$ cat src/rtl/fifo_arb_pkg.sv
// Shared types and helpers for the FIFO write-port arbiter.
package fifo_arb_pkg;

    typedef enum logic {
        IDLE   = 1'b0,
        LOCKED = 1'b1
    } arb_state_e;

    // Keeps one-bit minimum so an ID port never collapses to zero width.
    function automatic int clog2_min1(input int n);
        return (n <= 2) ? 1 : $clog2(n);
    endfunction

endpackage

$ cat src/rtl/fifo_wr_arbiter_rr_pick.sv
// Round-robin picker: first set bit of req at or after start, wrapping modulo NUM_REQ.
module rr_pick #(
    parameter int NUM_REQ  = 4,
    parameter int ID_WIDTH = 2
) (
    input  logic [NUM_REQ-1:0]  req,
    input  logic [ID_WIDTH-1:0] start,
    output logic                found,
    output logic [ID_WIDTH-1:0] idx
);

    localparam logic [ID_WIDTH:0] WRAP = (ID_WIDTH+1)'(NUM_REQ);

    logic [NUM_REQ-1:0]  rotated;
    logic [ID_WIDTH-1:0] offset;
    logic [ID_WIDTH:0]   sum;

    // Rotate so start sits at bit 0, take the lowest set bit, then undo the rotation.
    always_comb begin
        rotated = NUM_REQ'({req, req} >> start);
        found   = 1'b0;
        offset  = '0;
        for (int i = NUM_REQ - 1; i >= 0; i--) begin
            if (rotated[i]) begin
                found  = 1'b1;
                offset = ID_WIDTH'(i);
            end
        end
        sum = {1'b0, start} + {1'b0, offset};
        if (sum >= WRAP) begin
            sum = sum - WRAP;
        end
        idx = sum[ID_WIDTH-1:0];
    end

endmodule

$ cat src/rtl/fifo_wr_arbiter.sv
// Round-robin arbiter sharing one FIFO write port among NUM_REQ producers, zero added latency.
// Optional burst lock is built only when ARB_LOCK_EN is defined.
import fifo_arb_pkg::*;

module fifo_wr_arbiter #(
    parameter  int NUM_REQ    = 4,
    parameter  int DATA_WIDTH = 8,
    parameter  int MAX_BURST  = 4,
    localparam int ID_WIDTH   = clog2_min1(NUM_REQ)
) (
    input  logic                           clk,
    input  logic                           rst_n,
    input  logic [NUM_REQ-1:0]             req_valid,
    input  logic [NUM_REQ*DATA_WIDTH-1:0]  req_data,
    input  logic [NUM_REQ-1:0]             req_lock,
    output logic [NUM_REQ-1:0]             req_ready,
    input  logic                           fifo_full,
    output logic                           fifo_w_en,
    output logic [ID_WIDTH+DATA_WIDTH-1:0] fifo_wdata,
    output logic [ID_WIDTH-1:0]            grant_id,
    output logic                           grant_valid
);

    logic [ID_WIDTH-1:0]   rr_ptr_q, rr_ptr_d;
    logic [NUM_REQ-1:0]    elig_mask;
    logic                  pick_found;
    logic [ID_WIDTH-1:0]   pick_idx;
    logic                  xfer;
    logic [DATA_WIDTH-1:0] payload;

    function automatic logic [ID_WIDTH-1:0] next_id(input logic [ID_WIDTH-1:0] id);
        return (id == ID_WIDTH'(NUM_REQ - 1)) ? '0 : id + 1'b1;
    endfunction

`ifdef ARB_LOCK_EN
    localparam int CNT_WIDTH = $clog2(MAX_BURST + 1);
    localparam logic [CNT_WIDTH:0] BURST_LIMIT = (CNT_WIDTH+1)'(MAX_BURST);

    arb_state_e           state_q, state_d;
    logic [ID_WIDTH-1:0]  lock_owner_q, lock_owner_d;
    logic [CNT_WIDTH-1:0] burst_cnt_q, burst_cnt_d;
    logic [CNT_WIDTH:0]   cnt_next;

    always_comb begin
        elig_mask = req_valid;
        if (state_q == LOCKED) begin
            elig_mask = req_valid & (NUM_REQ'(1) << lock_owner_q);
        end
    end
`else
    logic unused_lock;
    assign unused_lock = ^req_lock;
    assign elig_mask   = req_valid;
`endif

    rr_pick #(
        .NUM_REQ (NUM_REQ),
        .ID_WIDTH(ID_WIDTH)
    ) u_rr_pick (
        .req  (elig_mask),
        .start(rr_ptr_q),
        .found(pick_found),
        .idx  (pick_idx)
    );

    always_comb begin
        payload = '0;
        for (int i = 0; i < NUM_REQ; i++) begin
            if (pick_idx == ID_WIDTH'(i)) begin
                payload = req_data[i*DATA_WIDTH +: DATA_WIDTH];
            end
        end
    end

    // Gating with rst_n keeps every output at zero while reset is asserted.
    assign xfer        = rst_n & pick_found & ~fifo_full;
    assign grant_valid = xfer;
    assign fifo_w_en   = xfer;
    assign grant_id    = xfer ? pick_idx : '0;
    assign req_ready   = xfer ? (NUM_REQ'(1) << pick_idx) : '0;
    assign fifo_wdata  = xfer ? {pick_idx, payload} : '0;

    always_comb begin
        rr_ptr_d = rr_ptr_q;
`ifdef ARB_LOCK_EN
        state_d      = state_q;
        lock_owner_d = lock_owner_q;
        burst_cnt_d  = burst_cnt_q;
        cnt_next     = {1'b0, burst_cnt_q} + 1'b1;
        case (state_q)
            IDLE: begin
                if (xfer) begin
                    rr_ptr_d = next_id(pick_idx);
                    if (req_lock[pick_idx]) begin
                        state_d      = LOCKED;
                        lock_owner_d = pick_idx;
                        burst_cnt_d  = CNT_WIDTH'(1);
                    end
                end
            end
            LOCKED: begin
                // Without a full FIFO, no transfer here means the owner went idle.
                if (!fifo_full) begin
                    if (xfer && req_lock[lock_owner_q] && (cnt_next < BURST_LIMIT)) begin
                        burst_cnt_d = cnt_next[CNT_WIDTH-1:0];
                    end else begin
                        state_d     = IDLE;
                        rr_ptr_d    = next_id(lock_owner_q);
                        burst_cnt_d = '0;
                    end
                end
            end
            default: state_d = IDLE;
        endcase
`else
        if (xfer) begin
            rr_ptr_d = next_id(pick_idx);
        end
`endif
    end

    always_ff @(posedge clk) begin
        if (!rst_n) begin
            rr_ptr_q     <= '0;
`ifdef ARB_LOCK_EN
            state_q      <= IDLE;
            lock_owner_q <= '0;
            burst_cnt_q  <= '0;
`endif
        end else begin
            rr_ptr_q     <= rr_ptr_d;
`ifdef ARB_LOCK_EN
            state_q      <= state_d;
            lock_owner_q <= lock_owner_d;
            burst_cnt_q  <= burst_cnt_d;
`endif
        end
    end

endmodule

$ cat config.mk
export PLATFORM = asap7
export DESIGN_NAME = fifo_wr_arbiter
export DESIGN_NICKNAME = d
export VERILOG_FILES = /design/src/rtl/fifo_arb_pkg.sv /design/src/rtl/fifo_wr_arbiter_rr_pick.sv /design/src/rtl/fifo_wr_arbiter.sv
export SDC_FILE = /design/constraint.sdc
export NUM_CORES = 1
export LEC_CHECK = 0
export ABC_AREA = 1
export BUFFER_PORTS_ARGS = -buffer_cell BUFx2_ASAP7_75t_R
export CORE_MARGIN = 3
export CORE_UTILIZATION = 40
export CORNER = BC
export DETAILED_ROUTE_END_ITERATION = 8
export GPL_ROUTABILITY_DRIVEN = 0
export GPL_TIMING_DRIVEN = 0
export HOLD_SLACK_MARGIN = 6.0
export MAX_ROUTING_LAYER = M5
export PLACE_DENSITY = 0.69
export RECOVER_POWER = 50
export SYNTH_ARGS = -nofsm -noshare
export SYNTH_HDL_FRONTEND = slang
export SYNTH_HIERARCHICAL = 1
export SYNTH_MINIMUM_KEEP_SIZE = 0
export SYNTH_SLANG_ARGS = --single-unit
$ cat constraint.sdc
# times in ps, capacitances in fF
create_clock -name clk -period 350 [get_ports clk]
set_clock_uncertainty 15 [all_clocks]
set_input_delay 17.5 -clock clk [delete_from_list [all_inputs] [get_ports clk]]
set_output_delay 17.5 -clock clk [all_outputs]
set_load 0.5 [all_outputs]
==> qor.yml, run 1 <==
worst_setup_path:
  reg2regPathDepth: 12
  crit_end: "grant_id[1]"
  cpPeakStageDelay_ps: 34
  cpMaxStageDelayCell: "DFFHQNx1"
  worst-setup-path-type: "flip-flop to primary output"
  crit_start: "rr_ptr_q[1]$_SDFFE_PN0P_"
  cp_num_cells: 13
  cp-end-kind: "primary output"
  cp_max_fo: 11
  reg2reg_to: "rr_ptr_q[0]$_SDFFE_PN0P_"
  cp_top_family: "buffers and inverters"
  worstPathRequired_ps: 318
  path_cells: "INVx1 > BUFx12f > INVx5 > AOI21x1 > NOR2x1 > INVx1 > OR4x1 > NAND2x2 > NOR2x1 > BUFx12f > AND2x2 > BUFx2 > BUFx2"
  cp.buffers_inverters: 7
  r2r-start: "rr_ptr_q[1]$_SDFFE_PN0P_"
  r2r_slack_ps: 76
  arrival_ps: 301
  cp-start-kind: "flip-flop"
clock_tree:
  path_clk_slew_ps: 6
  cts-root-buf: "BUFx2"
  h-tree-depth: 1
  cts_tree: "built"
  clk_latency_ps: 25
  cts_max_path_buffers: 2
  cts_buffers: 3
  cts.sinks: 2
  cts_setup_buffers: 0
floorplan:
  dieArea_um2: 160
  rows: 23
  start_util_pct: 43.1
  core-area_um2: 40.9
  chipWidth_um: 12.6
  pin_count: 61
  fp.dieH_um: 12.6
routing:
  postRouteAntennaNets: 0
  wirelength_um: 483
  routedWlPerCell_um: 1.76
  viasPerCell: 5.53
  drt_iter0_drc: 26
  vias: 1520
  drtPass1Iterations: 2
  drc: 0
final_layout:
  largest-register: "rr_ptr_q"
  final_common_cell: "BUFx2"
  drive_gt1_share_pct: 44.5
  nFillCells: 267
  largestRegisters: "rr_ptr_q x2"
  area_growth_pct: 32.6
  num-nets-final: 274
  register_area_um2: 0.583
  final_cell_mix: "BUFx2, NAND2x1, INVx1"
  largest_reg_flops: 2
  antenna_cells: 0
  multi_input_area_um2: 13.7
placement:
  io_buffers: 56
  dp_hpwl_um: 432
pwr:
  leakage_uw: 0.0148
  ir_worst_vdd_v: 0.00339
  power.total_uw: 288
  cellPowerDensity_nw_per_um2: 12300
synthesis:
  yosys.area_share.simple_pct: 51.2
  yosysSeqAreaShare_pct: 3.31
  synth_cell_type_count: 23
  synth_warnings: 33
  synthAdderAreaFrac_pct: 0
  netlist_area_um2: 17.6
  synth_fp_nets: 211
  synth_compound_area_share_pct: 25.9
  synth-xor-area-share_pct: 0.910
  syn_inst: 168
  synth_comb_area_leader: "simple AND/OR/NAND/NOR gates"
  synth_area_leader_cell: "NAND2x1"
  synth_area_leaders: "NAND2x1, AOI21x1, OAI21x1, NOR2x1, NAND3x1"
  ys_ff_latch: 2
  synth.top_cell.area_share_pct: 12.9
  avgSynthCellArea_um2: 0.105
sta:
  setup_viol: 0
  fin_crit_sh_pct: 95.3
  worstMarginPinSlew_ps: 70.8
  fmax_mhz: 3000
  setup-tns-final_ps: 0
  rsz0062_at_grt: "false"
  max-slew-margin-rel_pct: 77.9
  post-route-min-period_ps: 334
  slew_viol_final: 0
  hold_viol: 0
grt:
  grt_max_degree: 12
  grt_pass1_vias: 1498
  grt_overflow: 0
  grtUsageTotal_pct: 4.82
  grt_pass1_wl_um: 766
min_path:
  hp-class: "primary input to flip-flop"
  hp-start: "rst_n"
run:
  max-cap-violations: 0
run_status:
  status: "finished clean"
tightest hold or removal path, stage by stage:
cell	delay [ps]
BUFx2	11
BUFx2	16
OAI21x1	7
NOR2x2	5
metal layers:
layer | global-route usage, % | up-vias | wire length [um]
M5 | 3.09 | 0 | 72
M7 | - | - | 0
M1 | - | 643 | -
M3 | 6.42 | 80 | 197
M2 | 7.53 | 758 | 179
M4 | 1.23 | 39 | 35
M6 | - | 0 | 0
final cells by class:
type | instances | share of cell area (%)
Inverter | 30 | 6.24
Clock buffer | 3 | 0.936
Buffer | 12 | 7.92
Tap cell | 46 | 5.74
Timing Repair Buffer | 58 | 18.1
Sequential cell | 2 | 2.50
Multi-Input combinational cell | 124 | 58.6
synthesized netlist by cell type, drive strengths merged:
master / instances
AND3: 1
AND2: 9
OA21: 5
NOR2: 25
AO21: 1
INV: 30
OR4: 1
NAND2: 31
NAND3: 8
BUF: 12
OAI21: 16
NOR3: 8
AOI21: 18
XOR2: 1
DFFHQN: 2
worst min path at each step:
stage                                    end  slack (ps)  cells past startpoint
floorplan           rr_ptr_q[0]$_SDFFE_PN0P_           2                      2
global placement    rr_ptr_q[0]$_SDFFE_PN0P_          21                      3
detailed placement  rr_ptr_q[0]$_SDFFE_PN0P_          21                      3
CTS                 rr_ptr_q[0]$_SDFFE_PN0P_           7                      4
global route        rr_ptr_q[1]$_SDFFE_PN0P_           8                      4
finish              rr_ptr_q[0]$_SDFFE_PN0P_           8                      4
kinds of logic after synthesis:
group           Yosys count
xor+xnor                  1
simple gates             83
flops                     2
compound gates           40
buf+inv                  42
through the flow:
stage	instance area (um2)	std cells	hold slack [ps]	utilization (%)	worst slack [ps]
global placement	23.1	270	20.8	56.3	39.4
finish	23.4	275	7.60	57.1	16.4
CTS	23.4	275	6.89	57.2	10.9
floorplan	17.6	168	1.93	-	69.6
global route	23.4	275	8.36	57.1	2.00
detailed placement	23.1	270	20.9	56.3	37.8
what timing repair did:
action	CTS	global route
gates resized for setup	0	1
hold buffers	2	0
hold endpoints to repair	2	0
endpoints found under the setup margin	0	4
power by group:
group	switching (uW)	internal, uW	leakage [uW]
registers	0.439	10.9	0.000326
clock network	5.10	11.2	0.000130
logic	150	110	0.0143
Power figures use the tool's default switching activity.
==> run 2: changes to the inputs <==
--- a/config.mk
+++ b/config.mk
@@ -7,15 +7,16 @@
 export LEC_CHECK = 0
 export ABC_AREA = 1
 export BUFFER_PORTS_ARGS = -buffer_cell BUFx2_ASAP7_75t_R
+export CORE_ASPECT_RATIO = 0.8
 export CORE_MARGIN = 3
-export CORE_UTILIZATION = 40
+export CORE_UTILIZATION = 50
 export CORNER = BC
 export DETAILED_ROUTE_END_ITERATION = 8
 export GPL_ROUTABILITY_DRIVEN = 0
 export GPL_TIMING_DRIVEN = 0
 export HOLD_SLACK_MARGIN = 6.0
 export MAX_ROUTING_LAYER = M5
-export PLACE_DENSITY = 0.69
+export PLACE_DENSITY = 0.83
 export RECOVER_POWER = 50
 export SYNTH_ARGS = -nofsm -noshare
 export SYNTH_HDL_FRONTEND = slang
==> qor.yml, run 2 (synthesized netlist as in run 1, its figures left out) <==
placement:
  io_buffers: 56
  dp_hpwl_um: 439
  dp_slack_ps: 38.3
final_layout:
  final_cell_mix: "BUFx2, NAND2x1, INVx1"
  final_common_cell: "BUFx2"
  largest-register: "rr_ptr_q"
  largestRegisters: "rr_ptr_q x2"
  num-nets-final: 274
  drive_gt1_share_pct: 44.5
  area_growth_pct: 30.9
  antenna_cells: 0
  largest_reg_flops: 2
routing:
  routedWlPerCell_um: 1.85
  drc: 0
  viasPerCell: 5.71
  drt_iter0_drc: 3
  postRouteAntennaNets: 0
  wirelength_um: 491
  drtPass1Iterations: 2
  vias: 1513
grt:
  grtUsageTotal_pct: 5.39
  grt_pass1_wl_um: 759
  grt_pass1_vias: 1492
  grt_max_degree: 12
  grt_overflow: 0
worst_setup_path:
  r2r-start: "rr_ptr_q[1]$_SDFFE_PN0P_"
  r2r_slack_ps: 75
  arrival_ps: 301
  cp-start-kind: "flip-flop"
  cp-end-kind: "primary output"
  worstPathRequired_ps: 318
  cpPeakStageDelay_ps: 34
  cp.buffers_inverters: 7
  reg2reg_to: "rr_ptr_q[0]$_SDFFE_PN0P_"
  cpMaxStageDelayCell: "DFFHQNx1"
  reg2regPathDepth: 12
  cp_max_fo: 11
  worst-setup-path-type: "flip-flop to primary output"
  cp_top_family: "buffers and inverters"
  path_cells: "INVx1 > BUFx12f > INVx5 > AOI21x1 > NOR2x1 > INVx1 > OR4x1 > NAND2x2 > NOR2x1 > BUFx12f > AND2x2 > BUFx2 > BUFx2"
pwr:
  ir_worst_vdd_v: 0.00357
  combPwrFrac_pct: 90.6
  pwr-share-seq_pct: 3.9
  swShare_pct: 54.2
  leakage_uw: 0.0148
  p_int_uw: 132
  cellPowerDensity_nw_per_um2: 12500
  clock_power_share_pct: 5.5
  switchingPower_uw: 156
min_path:
  hp-start: "rst_n"
  whs_endpoint: "rr_ptr_q[0]$_SDFFE_PN0P_"
  hp-class: "primary input to flip-flop"
  min_path_cells: 4
clock_tree:
  cts_setup_buffers: 0
  path_clk_slew_ps: 5
  h-tree-depth: 1
  cts_buffers: 3
  cts.sinks: 2
  cts_max_path_buffers: 2
  cts-root-buf: "BUFx2"
  cts_tree: "built"
  clk_latency_ps: 24
sta:
  setup-tns-final_ps: 0
  max-slew-margin-rel_pct: 78.4
  setup_viol: 0
  layout_setup_ws_ps: 17.0
  post-route-min-period_ps: 333
  worstMarginPinSlew_ps: 69.2
  fin_crit_sh_pct: 95.1
  fmax_mhz: 3000
  rsz0062_at_grt: "false"
  hold_viol: 0
  slew_viol_final: 0
run:
  max-cap-violations: 0
floorplan:
  core-area_um2: 32.0
  start_util_pct: 55.1
  fp.dieH_um: 11.3
  rows: 18
  pin_count: 61
  chipWidth_um: 12.6
  dieArea_um2: 143
run_status:
  status: "finished clean"
run 2: cell counts in the layout (fill, tap and decap cells not counted):
No cell type changed its count.
run 2: per-stage QoR:
step | total power (uW) | hold WS (ps) | utilization, % | area [um2] | instances
6_report | 289 | 7.85 | 72.1 | 23.1 | 265
5_1_grt | 302 | 7.49 | 72.1 | 23.1 | 265
4_1_cts | 291 | 7.13 | 72.2 | 23.1 | 265
3_5_place_dp | 274 | 20.9 | 71.1 | 22.8 | 260
3_3_place_gp | 272 | 20.4 | 71.1 | 22.8 | 260
2_1_floorplan | 235 | 1.93 | - | 17.6 | 168
run 2: routing by layer:
metal | up-vias | GRT usage [%] | routed length (um)
M2 | 744 | 8.24 | 189
M4 | 40 | 1.75 | 41
M5 | 0 | 2.52 | 54
M3 | 86 | 7.76 | 205
M1 | 643 | - | -
M7 | - | - | 0
M6 | 0 | - | 0
run 2: area by class of cell:
cell class	instances	area [um2]
Buffer	12	1.85
Clock buffer	3	0.219
Fill cell	208	8.94
Inverter	30	1.46
Multi-Input combinational cell	124	13.7
Sequential cell	2	0.583
Tap cell	36	1.05
Timing Repair Buffer	58	4.23
run 2: how the worst max path moves through the flow:
stage | startpoint | endpoint | slack, ps | cells after the start
floorplan | rr_ptr_q[0]$_SDFFE_PN0P_ | fifo_wdata[6] | 70 | 15
global placement | rr_ptr_q[0]$_SDFFE_PN0P_ | fifo_wdata[6] | 39 | 17
detailed placement | rr_ptr_q[0]$_SDFFE_PN0P_ | fifo_wdata[6] | 38 | 17
CTS | rr_ptr_q[0]$_SDFFE_PN0P_ | fifo_wdata[3] | 12 | 17
global route | rr_ptr_q[1]$_SDFFE_PN0P_ | fifo_wdata[5] | 5 | 17
finish | rr_ptr_q[1]$_SDFFE_PN0P_ | grant_id[1] | 17 | 13
run 2: power by group through the flow:
stage / combinational, uW / clock, uW / sequential, uW
4_1_cts: 264 / 15.9 / 11.2
2_1_floorplan: 224 / 0 / 11.3
5_1_grt: 273 / 17.1 / 11.3
3_5_place_dp: 263 / 0 / 11.4
6_report: 261 / 15.8 / 11.3
3_3_place_gp: 261 / 0 / 11.3
run 2: timing repair:
item                                   in CTS  in global routing
setup endpoints to repair                   0                  3
hold buffers                                2                  0
endpoints found under the hold margin       2                  0
resized for setup                           0                  1
run 2: tightest hold or removal path, cell delays in order:
cell     delay (ps)
BUFx2            11
BUFx2            16
OAI21x1           7
NOR2x2            6
==> run 3: changes to the inputs <==
--- a/config.mk
+++ b/config.mk
@@ -11,6 +11,7 @@
 export CORE_MARGIN = 3
 export CORE_UTILIZATION = 50
 export CORNER = BC
+export CTS_BUF_LIST = BUFx4_ASAP7_75t_R
 export DETAILED_ROUTE_END_ITERATION = 8
 export GPL_ROUTABILITY_DRIVEN = 0
 export GPL_TIMING_DRIVEN = 0
==> qor.yml, run 3 (synthesized netlist as in run 1, its figures left out) <==
final_layout:
  num-nets-final: 276
  drive_gt1_share_pct: 45.5
  final_cell_mix: "BUFx2, NAND2x1, INVx1"
  area_growth_pct: 32.6
  antenna_cells: 0
  largest-register: "rr_ptr_q"
  nFillCells: 204
  final_common_cell: "BUFx2"
  multi_input_area_um2: 13.7
  fin_cells: 267
  largestRegisters: "rr_ptr_q x2"
  largest_reg_flops: 2
  register_area_um2: 0.583
floorplan:
  core-area_um2: 32.0
  pin_count: 61
  dieArea_um2: 143
  rows: 18
  fp.dieH_um: 11.3
  start_util_pct: 55.1
  chipWidth_um: 12.6
clock_tree:
  cts_buffers: 3
  path_clk_slew_ps: 7
  cts-root-buf: "BUFx4"
  h-tree-depth: 1
  clk_latency_ps: 32
  cts.sinks: 2
  cts_tree: "built"
  cts_max_path_buffers: 2
sta:
  fin_crit_sh_pct: 95.7
  rsz0062_at_grt: "false"
  fmax_mhz: 2980
  setup_viol: 0
  max-slew-margin-rel_pct: 78.4
  fin_hold_ws_ps: 8.36
  hold_viol: 0
  slew_viol_final: 0
  worstMarginPinSlew_ps: 69.1
  post-route-min-period_ps: 335
  setup-tns-final_ps: 0
grt:
  grt_overflow: 0
  grt_max_degree: 12
  grtUsageTotal_pct: 5.43
  grt_pass1_vias: 1505
  grt_pass1_wl_um: 764
worst_setup_path:
  cpMaxStageDelayCell: "DFFHQNx1"
  arrival_ps: 303
  worst-setup-path-type: "flip-flop to primary output"
  cp-start-kind: "flip-flop"
  path_cells: "INVx1 > BUFx12f > INVx5 > AOI21x1 > NOR2x2 > NAND2x2 > NOR2x2 > NOR2x1 > OAI21x1 > NAND2x2 > BUFx6f > INVx2 > NAND2x1 > INVx2 > NAND2x1 > AOI21x1 > BUFx2"
  cp_max_fo: 10
  cp-end-kind: "primary output"
  worstPathRequired_ps: 318
  r2r-start: "rr_ptr_q[1]$_SDFFE_PN0P_"
  reg2regPathDepth: 12
  cpPeakStageDelay_ps: 33
  cp.buffers_inverters: 7
  reg2reg_to: "rr_ptr_q[0]$_SDFFE_PN0P_"
  r2r_slack_ps: 84
  cp_top_family: "buffers and inverters"
routing:
  drc: 0
  drtPass1Iterations: 2
  wirelength_um: 493
  drt_iter0_drc: 7
  routedWlPerCell_um: 1.85
  vias: 1513
  postRouteAntennaNets: 0
  viasPerCell: 5.67
pwr:
  power.total_uw: 299
  combPwrFrac_pct: 87.9
  switchingPower_uw: 157
  cellPowerDensity_nw_per_um2: 12800
  leakage_uw: 0.0150
  p_int_uw: 142
  clock_power_share_pct: 8.3
  ir_worst_vdd_v: 0.00376
  pwr-share-seq_pct: 3.8
  swShare_pct: 52.5
run:
  max-cap-violations: 0
placement:
  io_buffers: 56
  dp_cells: 260
  dp_hpwl_um: 439
min_path:
  min_path_cells: 5
  whs_endpoint: "rr_ptr_q[1]$_SDFFE_PN0P_"
  hp-start: "rst_n"
  hp-class: "primary input to flip-flop"
run_status:
  status: "finished clean"
[run 3: power by group through the flow]
stage | Clock [uW] | Sequential [uW] | Combinational [uW]
after floorplan | 0 | 11.3 | 224
after global placement | 0 | 11.3 | 261
after detailed placement | 0 | 11.4 | 263
after CTS | 25.0 | 11.2 | 264
after global routing | 26.2 | 11.3 | 274
final | 24.9 | 11.3 | 263
[run 3: timing repair]
item,in CTS,in global routing
hold buffers,4,0
endpoints found under the hold margin,2,0
resized for setup,0,2
setup buffers,0,0
endpoints found under the setup margin,0,7
[run 3: worst max path at each step]
stage,startpoint,end,cells after the start
global placement,rr_ptr_q[0]$_SDFFE_PN0P_,fifo_wdata[6],17
global route,rr_ptr_q[1]$_SDFFE_PN0P_,fifo_wdata[5],17
CTS,rr_ptr_q[0]$_SDFFE_PN0P_,fifo_wdata[3],17
detailed placement,rr_ptr_q[0]$_SDFFE_PN0P_,fifo_wdata[6],17
finish,rr_ptr_q[1]$_SDFFE_PN0P_,fifo_wdata[3],17
floorplan,rr_ptr_q[0]$_SDFFE_PN0P_,fifo_wdata[6],15
[run 3: worst min-delay path, stage by stage]
cell	delay, ps
BUFx2	10
BUFx2	14
NAND2x2	7
OAI21x1	9
AOI21x1	7
[run 3: cell type report]
type,instances,share of cell area [%]
Buffer,12,7.92
Clock buffer,3,1.31
Inverter,30,6.24
Multi-Input combinational cell,124,58.8
Sequential cell,2,2.50
Tap cell,36,4.49
Timing Repair Buffer,60,18.7
[run 3: stage by stage]
stage               area (um2)  setup slack, ps  utilization (%)
finish                    23.4             14.9             73.0
global route              23.4             3.08             73.0
CTS                       23.4             3.56             73.0
detailed placement        22.8             38.3             71.1
global placement          22.8             39.4             71.1
floorplan                 17.6             69.6                -
[run 3: layer usage]
| metal | wire length (um) | vias up | track usage (%) |
|---|---|---|---|
| M1 | - | 647 | - |
| M2 | 188 | 742 | 8.24 |
| M3 | 207 | 83 | 7.92 |
| M4 | 41 | 41 | 1.75 |
| M5 | 55 | 0 | 2.52 |
| M6 | 0 | 0 | - |
| M7 | 0 | - | - |
